`src/rtl/spi_target_pkg.sv`:
```
// rtl/spi_target_pkg.sv - shared types and constants for the SPI target
// Contents: default widths, FSM state encoding, command bit values.
package spi_target_pkg;

  localparam int SPIT_DATA_W = 8;
  localparam int SPIT_ADDR_W = 4;

  typedef enum logic [2:0] {
    SPIT_IDLE,
    SPIT_CMD,
    SPIT_ADDR,
    SPIT_DATA,
    SPIT_DONE
  } spit_state_t;

  localparam logic SPI_CMD_RD = 1'b0;
  localparam logic SPI_CMD_WR = 1'b1;

endpackage

```
`src/rtl/spi_target_if.sv`:
```
// rtl/spi_target_if.sv - SPI pins and local storage port of the SPI target
// slave modport  : the target (samples SPI pins, drives MISO and the local port)
// master modport : the link master plus the local storage responder
interface spi_target_if
  import spi_target_pkg::*;
#(
  parameter int DATA_W = SPIT_DATA_W,
  parameter int ADDR_W = SPIT_ADDR_W
);

  logic              sclk_in;
  logic              cs_n_in;
  logic              mosi_in;
  logic              miso_out;
  logic              miso_oe_out;
  logic              wr_strobe_out;
  logic [ADDR_W-1:0] wr_addr_out;
  logic [DATA_W-1:0] wr_data_out;
  logic              rd_req_out;
  logic [ADDR_W-1:0] rd_addr_out;
  logic [DATA_W-1:0] rd_data_in;
  logic              busy_out;
  logic              frame_err_out;

  modport slave (
    input  sclk_in, cs_n_in, mosi_in, rd_data_in,
    output miso_out, miso_oe_out, wr_strobe_out, wr_addr_out, wr_data_out,
           rd_req_out, rd_addr_out, busy_out, frame_err_out
  );

  modport master (
    output sclk_in, cs_n_in, mosi_in, rd_data_in,
    input  miso_out, miso_oe_out, wr_strobe_out, wr_addr_out, wr_data_out,
           rd_req_out, rd_addr_out, busy_out, frame_err_out
  );

endinterface

```
`src/rtl/spi_sync.sv`:
```
// rtl/spi_sync.sv - 2-flop pin synchroniser with optional edge detection
// Ports: clk, rst (async, active-high), i_pin (asynchronous pin),
//        o_sig: EDGES=0 -> [0] synchronised level
//               EDGES=1 -> [0] rise pulse, [1] fall pulse (one clk each)
module spi_sync #(
  parameter bit EDGES   = 1'b0,
  parameter bit RST_VAL = 1'b0
) (
  input  logic                      clk,
  input  logic                      rst,
  input  logic                      i_pin,
  output logic [(EDGES ? 2 : 1)-1:0] o_sig
);

  logic [1:0] r_sync;

  always_ff @(posedge clk or posedge rst) begin
    if (rst) begin
      r_sync <= {2{RST_VAL}};
    end else begin
      r_sync <= {r_sync[0], i_pin};
    end
  end

  if (EDGES) begin : g_edge
    logic r_prev;

    always_ff @(posedge clk or posedge rst) begin
      if (rst) begin
        r_prev <= RST_VAL;
      end else begin
        r_prev <= r_sync[1];
      end
    end

    assign o_sig = {~r_sync[1] & r_prev, r_sync[1] & ~r_prev};
  end else begin : g_level
    assign o_sig = r_sync[1];
  end

endmodule

```
`src/rtl/spi_target.sv`:
```
// rtl/spi_target.sv - SPI mode-0 target bridging frames to a local storage port
// Ports: clk, rst (async, active-high), bus (spi_target_if.slave):
//   SPI pins sclk_in/cs_n_in/mosi_in in, miso_out/miso_oe_out out;
//   write strobe with addr/data, read request with addr, read data in;
//   busy_out (frame in progress), frame_err_out (cs_n rose mid-frame).
// Frame: cmd bit, ADDR_W address bits, DATA_W data bits, all MSB-first.
module spi_target
  import spi_target_pkg::*;
#(
  parameter int DATA_W = SPIT_DATA_W,
  parameter int ADDR_W = SPIT_ADDR_W
) (
  input  logic         clk,
  input  logic         rst,
  spi_target_if.slave  bus
);

  localparam int FRAME_W = 1 + ADDR_W + DATA_W;
  localparam int CNT_W   = $clog2(FRAME_W + 1);

  // r_cnt holds the number of bits already captured in this frame.
  localparam logic [CNT_W-1:0] ADDR_LAST  = CNT_W'(ADDR_W);
  localparam logic [CNT_W-1:0] DATA_FIRST = CNT_W'(ADDR_W + 1);
  localparam logic [CNT_W-1:0] DATA_LAST  = CNT_W'(FRAME_W - 1);

  logic [1:0] w_sclk_edge;
  logic       w_sclk_rise;
  logic       w_sclk_fall;
  logic       w_cs_n;
  logic       w_mosi;

  spi_sync #(.EDGES(1'b1), .RST_VAL(1'b0)) u_sync_sclk (
    .clk   (clk),
    .rst   (rst),
    .i_pin (bus.sclk_in),
    .o_sig (w_sclk_edge)
  );

  // cs_n resets to its idle (deasserted) level so reset release never
  // looks like a frame start or an abort.
  spi_sync #(.EDGES(1'b0), .RST_VAL(1'b1)) u_sync_cs_n (
    .clk   (clk),
    .rst   (rst),
    .i_pin (bus.cs_n_in),
    .o_sig (w_cs_n)
  );

  spi_sync #(.EDGES(1'b0), .RST_VAL(1'b0)) u_sync_mosi (
    .clk   (clk),
    .rst   (rst),
    .i_pin (bus.mosi_in),
    .o_sig (w_mosi)
  );

  assign w_sclk_rise = w_sclk_edge[0];
  assign w_sclk_fall = w_sclk_edge[1];

  spit_state_t       r_state;
  logic [CNT_W-1:0]  r_cnt;
  logic              r_cmd;
  logic [ADDR_W-1:0] r_addr;
  logic [DATA_W-1:0] r_rx;
  logic [DATA_W-1:0] r_tx;
  logic              r_oe;
  logic              r_wr_pend;
  logic              r_wr_strobe;
  logic [ADDR_W-1:0] r_wr_addr;
  logic [DATA_W-1:0] r_wr_data;
  logic              r_rd_req;
  logic [ADDR_W-1:0] r_rd_addr;
  logic              r_frame_err;

  always_ff @(posedge clk or posedge rst) begin
    if (rst) begin
      r_state     <= SPIT_IDLE;
      r_cnt       <= '0;
      r_cmd       <= 1'b0;
      r_addr      <= '0;
      r_rx        <= '0;
      r_tx        <= '0;
      r_oe        <= 1'b0;
      r_wr_pend   <= 1'b0;
      r_wr_strobe <= 1'b0;
      r_wr_addr   <= '0;
      r_wr_data   <= '0;
      r_rd_req    <= 1'b0;
      r_rd_addr   <= '0;
      r_frame_err <= 1'b0;
    end else begin
      r_wr_strobe <= 1'b0;
      r_rd_req    <= 1'b0;
      r_frame_err <= 1'b0;

      // Write commit happens one clk after the last data bit lands.
      if (r_wr_pend) begin
        r_wr_strobe <= 1'b1;
        r_wr_addr   <= r_addr;
        r_wr_data   <= r_rx;
        r_wr_pend   <= 1'b0;
      end

      if (w_cs_n && (r_state == SPIT_CMD || r_state == SPIT_ADDR ||
                     r_state == SPIT_DATA)) begin
        r_state     <= SPIT_IDLE;
        r_frame_err <= 1'b1;
        r_oe        <= 1'b0;
        r_tx        <= '0;
      end else begin
        case (r_state)
          SPIT_IDLE: begin
            if (!w_cs_n) begin
              r_state <= SPIT_CMD;
              r_cnt   <= '0;
            end
          end

          SPIT_CMD: begin
            if (w_sclk_rise) begin
              r_cmd   <= w_mosi;
              r_cnt   <= r_cnt + 1'b1;
              r_state <= SPIT_ADDR;
            end
          end

          SPIT_ADDR: begin
            if (w_sclk_rise) begin
              r_addr <= {r_addr[ADDR_W-2:0], w_mosi};
              r_cnt  <= r_cnt + 1'b1;
              if (r_cnt == ADDR_LAST) begin
                r_state <= SPIT_DATA;
                if (r_cmd == SPI_CMD_RD) begin
                  r_rd_req  <= 1'b1;
                  r_rd_addr <= {r_addr[ADDR_W-2:0], w_mosi};
                end
              end
            end
          end

          SPIT_DATA: begin
            if (r_rd_req) begin
              r_tx <= bus.rd_data_in;
              r_oe <= 1'b1;
            end else if (w_sclk_fall && r_cmd == SPI_CMD_RD &&
                         r_cnt != DATA_FIRST) begin
              // The fall between the last address rise and the first data
              // rise must keep the freshly loaded MSB on the line.
              r_tx <= {r_tx[DATA_W-2:0], 1'b0};
            end

            if (w_sclk_rise) begin
              r_cnt <= r_cnt + 1'b1;
              if (r_cmd == SPI_CMD_WR) begin
                r_rx <= {r_rx[DATA_W-2:0], w_mosi};
              end
              if (r_cnt == DATA_LAST) begin
                r_state <= SPIT_DONE;
                r_oe    <= 1'b0;
                r_tx    <= '0;
                if (r_cmd == SPI_CMD_WR) begin
                  r_wr_pend <= 1'b1;
                end
              end
            end
          end

          SPIT_DONE: begin
            if (w_cs_n) begin
              r_state <= SPIT_IDLE;
            end
          end

          default: r_state <= SPIT_IDLE;
        endcase
      end
    end
  end

  assign bus.miso_out      = r_oe & r_tx[DATA_W-1];
  assign bus.miso_oe_out   = r_oe;
  assign bus.wr_strobe_out = r_wr_strobe;
  assign bus.wr_addr_out   = r_wr_addr;
  assign bus.wr_data_out   = r_wr_data;
  assign bus.rd_req_out    = r_rd_req;
  assign bus.rd_addr_out   = r_rd_addr;
  assign bus.busy_out      = (r_state != SPIT_IDLE);
  assign bus.frame_err_out = r_frame_err;

endmodule

```
`src/flat_wrapper.sv`:
```
// flat-port wrapper written by rule: the top's interface ports become plain ports
module spi_target_flat import spi_target_pkg::*;
#(
  parameter int DATA_W = SPIT_DATA_W,
  parameter int ADDR_W = SPIT_ADDR_W
)
  (clk, rst, bus_sclk_in, bus_cs_n_in, bus_mosi_in, bus_rd_data_in, bus_miso_out, bus_miso_oe_out, bus_wr_strobe_out, bus_wr_addr_out, bus_wr_data_out, bus_rd_req_out, bus_rd_addr_out, bus_busy_out, bus_frame_err_out);
  spi_target_if #(.DATA_W(DATA_W), .ADDR_W(ADDR_W)) bus_i ();
  input  logic clk;
  input  logic rst;
  input wire logic [$bits(bus_i.sclk_in)-1:0] bus_sclk_in;
  input wire logic [$bits(bus_i.cs_n_in)-1:0] bus_cs_n_in;
  input wire logic [$bits(bus_i.mosi_in)-1:0] bus_mosi_in;
  input wire logic [$bits(bus_i.rd_data_in)-1:0] bus_rd_data_in;
  output wire logic [$bits(bus_i.miso_out)-1:0] bus_miso_out;
  output wire logic [$bits(bus_i.miso_oe_out)-1:0] bus_miso_oe_out;
  output wire logic [$bits(bus_i.wr_strobe_out)-1:0] bus_wr_strobe_out;
  output wire logic [$bits(bus_i.wr_addr_out)-1:0] bus_wr_addr_out;
  output wire logic [$bits(bus_i.wr_data_out)-1:0] bus_wr_data_out;
  output wire logic [$bits(bus_i.rd_req_out)-1:0] bus_rd_req_out;
  output wire logic [$bits(bus_i.rd_addr_out)-1:0] bus_rd_addr_out;
  output wire logic [$bits(bus_i.busy_out)-1:0] bus_busy_out;
  output wire logic [$bits(bus_i.frame_err_out)-1:0] bus_frame_err_out;
  assign bus_i.sclk_in = bus_sclk_in;
  assign bus_i.cs_n_in = bus_cs_n_in;
  assign bus_i.mosi_in = bus_mosi_in;
  assign bus_i.rd_data_in = bus_rd_data_in;
  assign bus_miso_out = bus_i.miso_out;
  assign bus_miso_oe_out = bus_i.miso_oe_out;
  assign bus_wr_strobe_out = bus_i.wr_strobe_out;
  assign bus_wr_addr_out = bus_i.wr_addr_out;
  assign bus_wr_data_out = bus_i.wr_data_out;
  assign bus_rd_req_out = bus_i.rd_req_out;
  assign bus_rd_addr_out = bus_i.rd_addr_out;
  assign bus_busy_out = bus_i.busy_out;
  assign bus_frame_err_out = bus_i.frame_err_out;
  spi_target #(.DATA_W(DATA_W), .ADDR_W(ADDR_W)) u_core (.clk(clk), .rst(rst), .bus(bus_i));
endmodule
```
`config.mk`:
```
export PLATFORM = asap7
export DESIGN_NAME = spi_target_flat
export DESIGN_NICKNAME = d
export VERILOG_FILES = /design/src/rtl/spi_target_pkg.sv /design/src/rtl/spi_target_if.sv /design/src/rtl/spi_sync.sv /design/src/rtl/spi_target.sv /design/src/flat_wrapper.sv
export SDC_FILE = /design/constraint.sdc
export NUM_CORES = 1
export LEC_CHECK = 0
export BUFFER_PORTS_ARGS = -buffer_cell BUFx2_ASAP7_75t_R
export CAP_MARGIN = 20
export CORE_ASPECT_RATIO = 0.7
export CORE_MARGIN = 1.5
export CORE_UTILIZATION = 49
export CORNER = TC
export CTS_BUF_LIST = BUFx16f_ASAP7_75t_R
export DETAILED_ROUTE_END_ITERATION = 10
export PLACE_DENSITY = 0.71
export SYNTH_ARGS = -nofsm -noshare
export SYNTH_HDL_FRONTEND = slang
export SYNTH_SLANG_ARGS = --single-unit
```
`constraint.sdc`:
```
# times in ps, capacitances in fF
create_clock -name clk -period 758 [get_ports clk]
set_clock_uncertainty 5 [all_clocks]
set_input_delay 75.8 -clock clk [delete_from_list [all_inputs] [get_ports clk]]
set_output_delay 75.8 -clock clk [all_outputs]
set_load 10 [all_outputs]
```
==> results of run 1 <==
## worst max-delay path: stages, from the launching register on
cell	delay, ps
DFFASRHQNx1	95
AND2x2	46
NAND2x1	16
BUFx2	44
## cells in the mapped netlist (2+ instances only)
master	number	area, um^2
BUFx3	3	0.262
AND3x1	4	0.350
AO32x1	7	0.816
AO21x1	17	1.49
OAI21x1	10	1.17
DFFASRHQNx1	56	21.2
BUFx2	4	0.292
AOI21x1	11	1.28
INVx1	48	2.10
OA21x2	27	2.76
AND2x4	2	0.292
NAND2x1	28	2.45
OR3x1	3	0.262
AND4x1	9	0.919
NOR2x1	4	0.350
OR2x2	9	0.787
OR4x1	5	0.510
INVx2	2	0.117
BUFx6f	2	0.292
AND2x2	12	1.05
OA211x2	9	1.05
## cell usage in the layout (no fill, tap or decap)
cell type,n
AND2x2,12
AND2x4,2
AND3x1,4
AND3x4,1
AND4x1,9
AND5x1,1
AND5x2,1
AO21x1,17
AO32x1,7
AOI21x1,11
BUFx16f,5
BUFx2,34
BUFx3,1
DFFASRHQNx1,56
INVx1,48
INVx2,4
INVx4,1
NAND2x1,28
NAND3x1,1
NOR2x1,4
OA211x2,9
OA21x2,27
OAI21x1,10
OR2x2,9
OR3x1,3
OR4x1,5
TIEHIx1,56
XNOR2x2,1
## cell type report
class	count	share of cell area, %
Sequential cell	56	43.9
Multi-Input combinational cell	162	34.1
Timing Repair Buffer	35	5.31
Tie cell	56	5.07
Inverter	50	4.62
Clock buffer	5	3.32
Tap cell	54	3.26
Clock inverter	3	0.392
## power groups by stage
stage               Combinational (uW)  Clock, uW  Sequential [uW]
finish                            71.1       79.1             88.7
global route                      74.9       82.4             89.9
CTS                               71.0       79.9             88.8
detailed placement                70.4          0             89.9
global placement                  69.7          0             89.8
floorplan                         71.2          0             82.9
## per-layer routing
metal	part of all wire, %	vias up
M1	-	1040
M2	43	1474
M3	45	157
M4	8.3	25
M5	3.1	0
M6	0	0
M7	0	-
## worst max-delay path by stage
stage	endpoint	depth (start not counted)	from
finish	bus_busy_out	3	u_core.r_state[0]$_DFFE_PP0P_
floorplan	u_core.u_sync_cs_n.r_sync[0]$_DFF_PP1_	1	rst
global route	bus_rd_req_out	2	u_core.bus.rd_req_out$_DFF_PP0_
detailed placement	u_core.bus.rd_addr_out[3]$_DFFE_PP0P_	4	u_core.r_state[2]$_DFFE_PP0P_
CTS	bus_busy_out	3	u_core.r_state[0]$_DFFE_PP0P_
global placement	u_core.bus.rd_addr_out[2]$_DFFE_PP0P_	4	u_core.r_state[2]$_DFFE_PP0P_
## stage by stage
stage / util (%) / cells / area, um^2 / worst slack [ps]
final: 60.7 / 421 / 48.3 / 430
after CTS: 60.7 / 421 / 48.3 / 430
after detailed placement: 58.5 / 413 / 46.5 / 471
after global routing: 60.7 / 421 / 48.3 / 422
after floorplan: - / 335 / 43.6 / 461
after global placement: 58.5 / 413 / 46.5 / 470
## cell families after synthesis
group                     Yosys count
AOI/OAI and AO/OA                  81
and+or+nand+nor                    80
buffers and inverters              61
DFF                                56
xor gates and xnor gates            1
other                               1
## state kept, by name (all words and copies together), names as in the netlist
register	flops
u_core.bus.wr_data_out	8
u_core.r_rx	8
u_core.r_tx	8
u_core.bus.rd_addr_out	4
u_core.bus.wr_addr_out	4
u_core.r_addr	4
u_core.r_cnt	4
u_core.r_state	3
u_core.u_sync_cs_n.r_sync	2
u_core.u_sync_mosi.r_sync	2
u_core.u_sync_sclk.r_sync	2
u_core.bus.frame_err_out	1
u_core.bus.miso_oe_out	1
u_core.bus.rd_req_out	1
u_core.bus.wr_strobe_out	1
u_core.r_cmd	1
u_core.r_wr_pend	1
u_core.u_sync_sclk.g_edge.r_prev	1
==> results.sh, run 1 <==
export IMPL_ios=35
export IMPL_synth_compound_area_share_pct=20.8
export IMPL_gp_congestion=0.522
export IMPL_core_um2=79.5
export IMPL_gr_usage_m2_pct=13.6
export IMPL_m4WireLength_um=56
export IMPL_diodes=0
export IMPL_clockBufferDepth=2
export IMPL_rsz0062_at_grt="no"
export IMPL_areaGrowthSynthToFinish_pct=17.3
export IMPL_setup_viol=0
export IMPL_yosys_area_share_xor_xnor_pct=0.390
export IMPL_switchingPower_uw=88.5
export IMPL_p_total_uw=239
export IMPL_cts_setup_buffers=0
export IMPL_dieWidth_um=14.0
export IMPL_hold_ws_ps=29.8
export IMPL_dr_pass1_iters=3
export IMPL_yosys_area_share_simple_pct=18.8
export IMPL_async_flop_share_pct=100
export IMPL_crit_type="reg2out"
export IMPL_slew_viol_final=0
export IMPL_ys_ff_latch=56
export IMPL_hold_viol_final=0
export IMPL_timing_rr_start="u_core.r_state[2]$_DFFE_PP0P_"
export IMPL_nets=379
export IMPL_finalCritPeriodShare_pct=43.3
export IMPL_wl_um=673
export IMPL_ys_flop_type="DFFASRHQNx1"
export IMPL_start_kind="register"
export IMPL_min_from="bus_sclk_in"
export IMPL_r2r_end="u_core.bus.rd_addr_out[1]$_DFFE_PP0P_"
export IMPL_fp_row_count=27
export IMPL_grt_pass1_vias=2358
export IMPL_cts_tree="built"
export IMPL_clk_pin_slew_worst_paths_ps=13
export IMPL_status="completed"
export IMPL_die_y_um=10.7
export IMPL_drv_cap=0
export IMPL_fp_dieArea_um2=149
export IMPL_route_m3_wl_um=304
export IMPL_dpl_hpwl_um=486
export IMPL_wl_m2_um=291
export IMPL_portBuffers=34
export IMPL_globalRoute_busiestLayer="M2"
export IMPL_seq_power_share_pct=37.1
export IMPL_cts_htree_levels=2
export IMPL_ys_seq_area_share_pct=51.6
export IMPL_grt_max_degree=57
export IMPL_grt_use_total_pct=5.65
export IMPL_p_per_area_nw_per_um2=4950
export IMPL_cp_required_ps=677
export IMPL_avgSynthCellArea_um2=0.147
export IMPL_drt_iter0_markers=54
export IMPL_grt_pass1_wl_mm=1.11
export IMPL_multi_input_area_um2=16.5
export IMPL_cts_root_buf="BUFx16f"
export IMPL_min_period_ps=328
export IMPL_synth_cell_types=29
export IMPL_irDropWorstVdd_mv=2.03
export IMPL_numCtsBuffers=5
export IMPL_clock_sinks=56
export IMPL_ff2ff_setup_slack_ps=466
export IMPL_fin_setup_tns_ps=0
export IMPL_antenna_left=0
export IMPL_ys_warn_count=1
export IMPL_leakage_uw=0.0363
export IMPL_maxSlewHeadroom_pct=35.1
export IMPL_synth_cells=280
export IMPL_grt_overflow=0
export IMPL_ff2ff_path_depth=4
export IMPL_critPathArrivalTime_ps=247
export IMPL_combPwrFrac_pct=29.8
export IMPL_pwr_share_clk_pct=33.1
export IMPL_route_detailed_drc=0
export IMPL_viasPerCell=6.40
export IMPL_final_seq_area_um2=21.2
export IMPL_hp_class="in2reg"
export IMPL_m4_usage_pct=1.95
export IMPL_start_util_pct=51.8
export IMPL_p_sw_share_pct=37.0
export IMPL_fmax_mhz=3050
export IMPL_synth_comb_area_leader="compound AO/OA/AOI/OAI gates"
export IMPL_wire_per_inst_um=1.60
export IMPL_nFillCells=397
export IMPL_holdPathStages=1
export IMPL_drive_above_1_share_pct=29.2
export IMPL_vias=2696
export IMPL_worstPathMaxFanout=11
export IMPL_synthAdderAreaFrac_pct=0
export IMPL_grt_use_m3_pct=10.4
export IMPL_worstMarginPinSlew_ps=208
export IMPL_post_cts_resized=0
export IMPL_synth_area_um2=41.2
export IMPL_cts_hold_buffers_added=0
export IMPL_intPower_uw=150
export IMPL_worstHoldEndpoint="u_core.u_sync_sclk.r_sync[0]$_DFF_PP0_"
export IMPL_insertion_delay_ps=42
export IMPL_cp_end_kind="primary output"
Power figures use the tool's default switching activity.
==> run 2: changes to the inputs <==
PLACE_DENSITY = 0.74   (was 0.71)
clock period = 275 ps   (was 758 ps; I/O delays follow)
==> run 2 against run 1 <==
Compared with the run above: clock power increased to 2.7 times the previous value; routed wire length is 5.5% higher; via count increased by 4.1%; largest power group is now combinational logic.
==> results.sh, run 2 (synthesized netlist as in run 1, its figures left out) <==
export IMPL_postPlaceCellArea_um2=48.0
export IMPL_setup_viol=0
export IMPL_intPower_uw=437
export IMPL_clock_sinks=56
export IMPL_grt_pass1_wl_mm=1.19
export IMPL_finalInstanceArea_um2=50.4
export IMPL_worstMarginPinSlew_ps=141
export IMPL_grt_use_total_pct=6.01
export IMPL_areaGrowthSynthToFinish_pct=22.3
export IMPL_critPathArrivalTime_ps=234
export IMPL_ff2ff_setup_slack_ps=15
export IMPL_numCtsBuffers=5
export IMPL_wl_um=710
export IMPL_cts_root_buf="BUFx16f"
export IMPL_switchingPower_uw=248
export IMPL_irDropWorstVdd_mv=7.39
export IMPL_dr_pass1_iters=2
export IMPL_post_place_ws_ps=19.2
export IMPL_rsz0062_at_grt="no"
export IMPL_cp_required_ps=243
export IMPL_dpl_hpwl_um=545
export IMPL_slew_viol_final=0
export IMPL_hp_class="in2async"
export IMPL_antenna_left=0
export IMPL_gp_congestion=0.530
export IMPL_fp_row_count=27
export IMPL_nets=403
export IMPL_diodes=0
export IMPL_drt_iter0_markers=81
export IMPL_nFillCells=425
export IMPL_layout_common_cells="DFFASRHQNx1 (56), TIEHIx1 (56), INVx1 (48), BUFx2 (40), NAND2x1 (28)"
export IMPL_vias=2807
export IMPL_start_kind="register"
export IMPL_portBuffers=34
export IMPL_status="completed"
export IMPL_maxSlewHeadroom_pct=55.8
export IMPL_finalCritPeriodShare_pct=96.9
export IMPL_fin_setup_tns_ps=0
export IMPL_grt_overflow=0
export IMPL_route_detailed_drc=0
export IMPL_p_per_area_nw_per_um2=13600
export IMPL_r2r_end="u_core.r_tx[1]$_DFFE_PP0P_"
export IMPL_combPwrFrac_pct=34.3
export IMPL_drv_cap=0
export IMPL_viasPerCell=6.31
export IMPL_fmax_mhz=3750
export IMPL_fp_dieArea_um2=149
export IMPL_leakage_uw=0.0395
export IMPL_cts_tree="built"
export IMPL_cts_htree_levels=2
export IMPL_worstPathMaxFanout=5
export IMPL_m4WireLength_um=57
export IMPL_timing_rr_start="u_core.u_sync_cs_n.r_sync[1]$_DFF_PP1_"
export IMPL_die_y_um=10.7
export IMPL_grt_max_degree=25
export IMPL_crit_type="reg2out"
export IMPL_p_sw_share_pct=36.2
export IMPL_clockBufferDepth=2
export IMPL_ff2ff_path_depth=5
export IMPL_min_period_ps=267
export IMPL_setup_ws_ps=8.48
export IMPL_clk_pin_slew_worst_paths_ps=12
export IMPL_drive_above_1_share_pct=33.5
export IMPL_pwr_share_clk_pct=31.5
export IMPL_wl_m2_um=317
export IMPL_cp_end_kind="primary output"
export IMPL_dieWidth_um=14.0
export IMPL_seq_power_share_pct=34.2
export IMPL_route_m3_wl_um=321
export IMPL_hold_viol_final=0
export IMPL_core_um2=79.5
export IMPL_start_util_pct=51.8
export IMPL_grt_pass1_vias=2507
export IMPL_ios=35
export IMPL_wire_per_inst_um=1.60
export IMPL_insertion_delay_ps=43
[run 2: changes by cell type in the layout (fill, tap and decap cells not counted), sizes merged]
| cell | delta |
|---|---|
| BUF | +24 |
[run 2: worst max-delay path, stage by stage, from the launching register on]
cell,delay (ps)
DFFASRHQNx1,77
BUFx3,32
AND2x2,25
NAND2x1,16
BUFx2,40
[run 2: final cells by class]
class	count	area [um^2]	share of cell area, %
Sequential cell	56	21.2	42.2
Multi-Input combinational cell	162	16.5	32.7
Timing Repair Buffer	59	4.64	9.21
Tie cell	56	2.45	4.86
Inverter	50	2.23	4.43
Clock buffer	5	1.60	3.18
Tap cell	54	1.57	3.13
Clock inverter	3	0.175	0.347
[run 2: metrics by stage]
stage / power (uW) / utilization [%] / hold slack (ps) / std cells
floorplan: 425 / - / 12.1 / 335
global placement: 465 / 60.3 / 27.9 / 429
detailed placement: 467 / 60.3 / 28.0 / 429
CTS: 684 / 63.2 / 5.18 / 444
global route: 707 / 63.3 / 5.54 / 445
finish: 685 / 63.3 / 4.02 / 445
[run 2: power groups by stage]
stage	clock network, uW	logic (uW)	registers [uW]
6_report	216	235	234
5_1_grt	225	246	237
4_1_cts	218	231	235
3_5_place_dp	0	228	238
3_3_place_gp	0	227	238
2_1_floorplan	0	196	228
[run 2: per-layer routing]
layer  global-route usage (%)  part of all wire, %  vias to the layer above
M7                          0                    0                        -
M6                          0                    0                        0
M5                       1.26                  2.0                        0
M4                       1.88                  8.0                       20
M3                       10.8                   45                      152
M2                       15.4                   45                     1547
M1                          -                    -                     1088
[run 2: how the worst max path moves through the flow]
stage | depth (start not counted) | endpoint | startpoint | slack, ps
detailed placement | 6 | u_core.r_tx[0]$_DFFE_PP0P_ | u_core.r_state[1]$_DFFE_PP0P_ | 19
finish | 4 | bus_busy_out | u_core.r_state[1]$_DFFE_PP0P_ | 8
CTS | 4 | bus_busy_out | u_core.r_state[1]$_DFFE_PP0P_ | 0.5
global route | 4 | bus_busy_out | u_core.r_state[1]$_DFFE_PP0P_ | 3
floorplan | 6 | u_core.bus.rd_addr_out[0]$_DFFE_PP0P_ | u_core.u_sync_cs_n.r_sync[1]$_DFF_PP1_ | 8
global placement | 5 | u_core.r_state[1]$_DFFE_PP0P_ | u_core.r_cnt[0]$_DFFE_PP0P_ | 22
[run 2: what timing repair did]
| action | in CTS | in global routing |
|---|---|---|
| endpoints found under the hold margin | 3 | 0 |
| setup endpoints to repair | 1 | 1 |
| hold buffers | 6 | 0 |
| gates resized for setup | 0 | 0 |
| setup buffers | 1 | 1 |
==> run 3: changes to the inputs <==
CTS_BUF_LIST = unset   (was BUFx16f_ASAP7_75t_R)
REMOVE_ABC_BUFFERS = 1   (was unset)
==> run 3 against run 2 <==
Compared with the run above: critical path type is now reg2reg; hold slack gained 0.15 ps; critical path depth grew 2; cell count grew 1.6%; global-route usage grew 0.058 points; first-iteration DRC count grew 3.7%; setup slack lost 1.9 ps; sequential power is essentially flat; non-clock buffer count grew 7; utilization shrank 0.13 points.
==> results.sh, run 3 (synthesized netlist as in run 1, its figures left out) <==
export IMPL_status="completed"
export IMPL_core_um2=79.5
export IMPL_clk_pin_slew_worst_paths_ps=30
export IMPL_dr_pass1_iters=2
export IMPL_cts_htree_levels=2
export IMPL_cp_top_family="flip-flops"
export IMPL_cp_end_kind="register"
export IMPL_grt_pass1_wl_mm=1.20
export IMPL_grt_overflow=0
export IMPL_slew_viol_final=0
export IMPL_clock_sinks=56
export IMPL_cp_slowest_cell="DFFASRHQNx1"
export IMPL_leakage_uw=0.0391
export IMPL_route_detailed_drc=0
export IMPL_finalCritPeriodShare_pct=97.6
export IMPL_crit_chain="NAND2x1 -> AND2x2 -> OAI21x1 -> BUFx3 -> AO21x1 -> AO32x1"
export IMPL_crit_type="reg2reg"
export IMPL_numCtsBuffers=5
export IMPL_dpl_hpwl_um=524
export IMPL_vias=2893
export IMPL_fp_dieArea_um2=149
export IMPL_cts_root_buf="BUFx4"
export IMPL_wire_per_inst_um=1.61
export IMPL_irDropWorstVdd_mv=5.85
export IMPL_viasPerCell=6.40
export IMPL_min_period_ps=268
export IMPL_die_y_um=10.7
export IMPL_grt_use_total_pct=6.07
export IMPL_dieWidth_um=14.0
export IMPL_drive_above_1_share_pct=34.9
export IMPL_hp_class="in2reg"
export IMPL_layout_common_cells="DFFASRHQNx1 (56), TIEHIx1 (56), INVx1 (47), BUFx2 (44), NAND2x1 (28)"
export IMPL_fp_row_count=27
export IMPL_ios=35
export IMPL_cp_required_ps=325
export IMPL_start_kind="register"
export IMPL_fmax_mhz=3730
export IMPL_cts_tree="built"
export IMPL_insertion_delay_ps=60
export IMPL_final_util_pct=63.2
export IMPL_gp_congestion=0.525
export IMPL_critPathArrivalTime_ps=319
export IMPL_grt_max_degree=32
export IMPL_finalInstanceArea_um2=50.3
export IMPL_setup_viol=0
export IMPL_clockBufferDepth=2
export IMPL_drv_cap=0
export IMPL_areaGrowthSynthToFinish_pct=22.1
export IMPL_wl_um=728
export IMPL_hold_viol_final=0
export IMPL_hold_ws_ps=4.17
export IMPL_postPlaceCellArea_um2=47.8
export IMPL_nets=410
export IMPL_diodes=0
export IMPL_drt_iter0_markers=84
export IMPL_worstMarginPinSlew_ps=155
export IMPL_worstPathMaxFanout=7
export IMPL_worst_path_largest_cell_delay_ps=92
export IMPL_crit_buf_inv=1
export IMPL_grt_pass1_vias=2603
export IMPL_maxSlewHeadroom_pct=51.6
export IMPL_p_per_area_nw_per_um2=12300
export IMPL_portBuffers=34
export IMPL_antenna_left=0
export IMPL_start_util_pct=51.8
## run 3: area by class of cell
type,instances,area [um^2]
fill,435,29.3
timing repair buffer,66,5.25
clock buffer,7,0.889
sequential,56,21.2
tie,56,2.45
clock inverter,1,0.117
inverter,50,2.23
tap,54,1.57
multi-input combinational,162,16.5
## run 3: power by group
| group | total [uW] | internal [uW] | switching, uW |
|---|---|---|---|
| Clock | 141 | 63.3 | 77.6 |
| Sequential | 234 | 199 | 35.5 |
| Combinational | 245 | 117 | 128 |
| Total | 620 | 379 | 241 |
## run 3: final timing paths
| path | end | from | cells after the start | slack (ps) |
|---|---|---|---|---|
| max | u_core.r_tx[5]$_DFFE_PP0P_ | u_core.r_state[0]$_DFFE_PP0P_ | 6 | 7 |
| min | u_core.r_tx[3]$_DFFE_PP0P_ | bus_rd_data_in[3] | 3 | 4 |
| max reg2reg | u_core.r_tx[5]$_DFFE_PP0P_ | u_core.r_state[0]$_DFFE_PP0P_ | 6 | 7 |
| min reg2reg | u_core.u_sync_sclk.r_sync[1]$_DFF_PP0_ | u_core.u_sync_sclk.r_sync[0]$_DFF_PP0_ | 1 | 40 |
| max in group asynchronous | u_core.u_sync_sclk.g_edge.r_prev$_DFF_PP0_ | rst | 4 | 166 |
| min in group asynchronous | u_core.bus.wr_strobe_out$_DFF_PP0_ | rst | 3 | 8 |
## run 3: repair_timing
action                                  CTS  global route
setup buffers                             3             3
pin swaps                                 1             1
endpoints found under the hold margin    31             0
hold buffers                             11             0
endpoints found under the setup margin    2             1
resized for setup                         2             2
## run 3: per-layer routing
metal  track usage (%)  vias up  wire, um
M7                   0        -         0
M6                   0        0         0
M5                1.54        0        19
M4                1.77       23        64
M3                11.2      166       332
M2                15.1     1602       311
M1                   -     1102         -
## run 3: per-stage QoR
stage          TNS (ps)  instances  worst slack [ps]  power, uW
3_3_place_gp          0        427              13.9        457
6_report              0        452              6.60        620
5_1_grt           -1.43        452             -1.42        642
4_1_cts               0        449             0.949        607
3_5_place_dp          0        427              13.5        459
2_1_floorplan     -3.36        324             -3.36        412
## run 3: worst min-delay path, stage by stage
cell    delay, ps
BUFx2          14
OR2x2          21
AO32x1         23
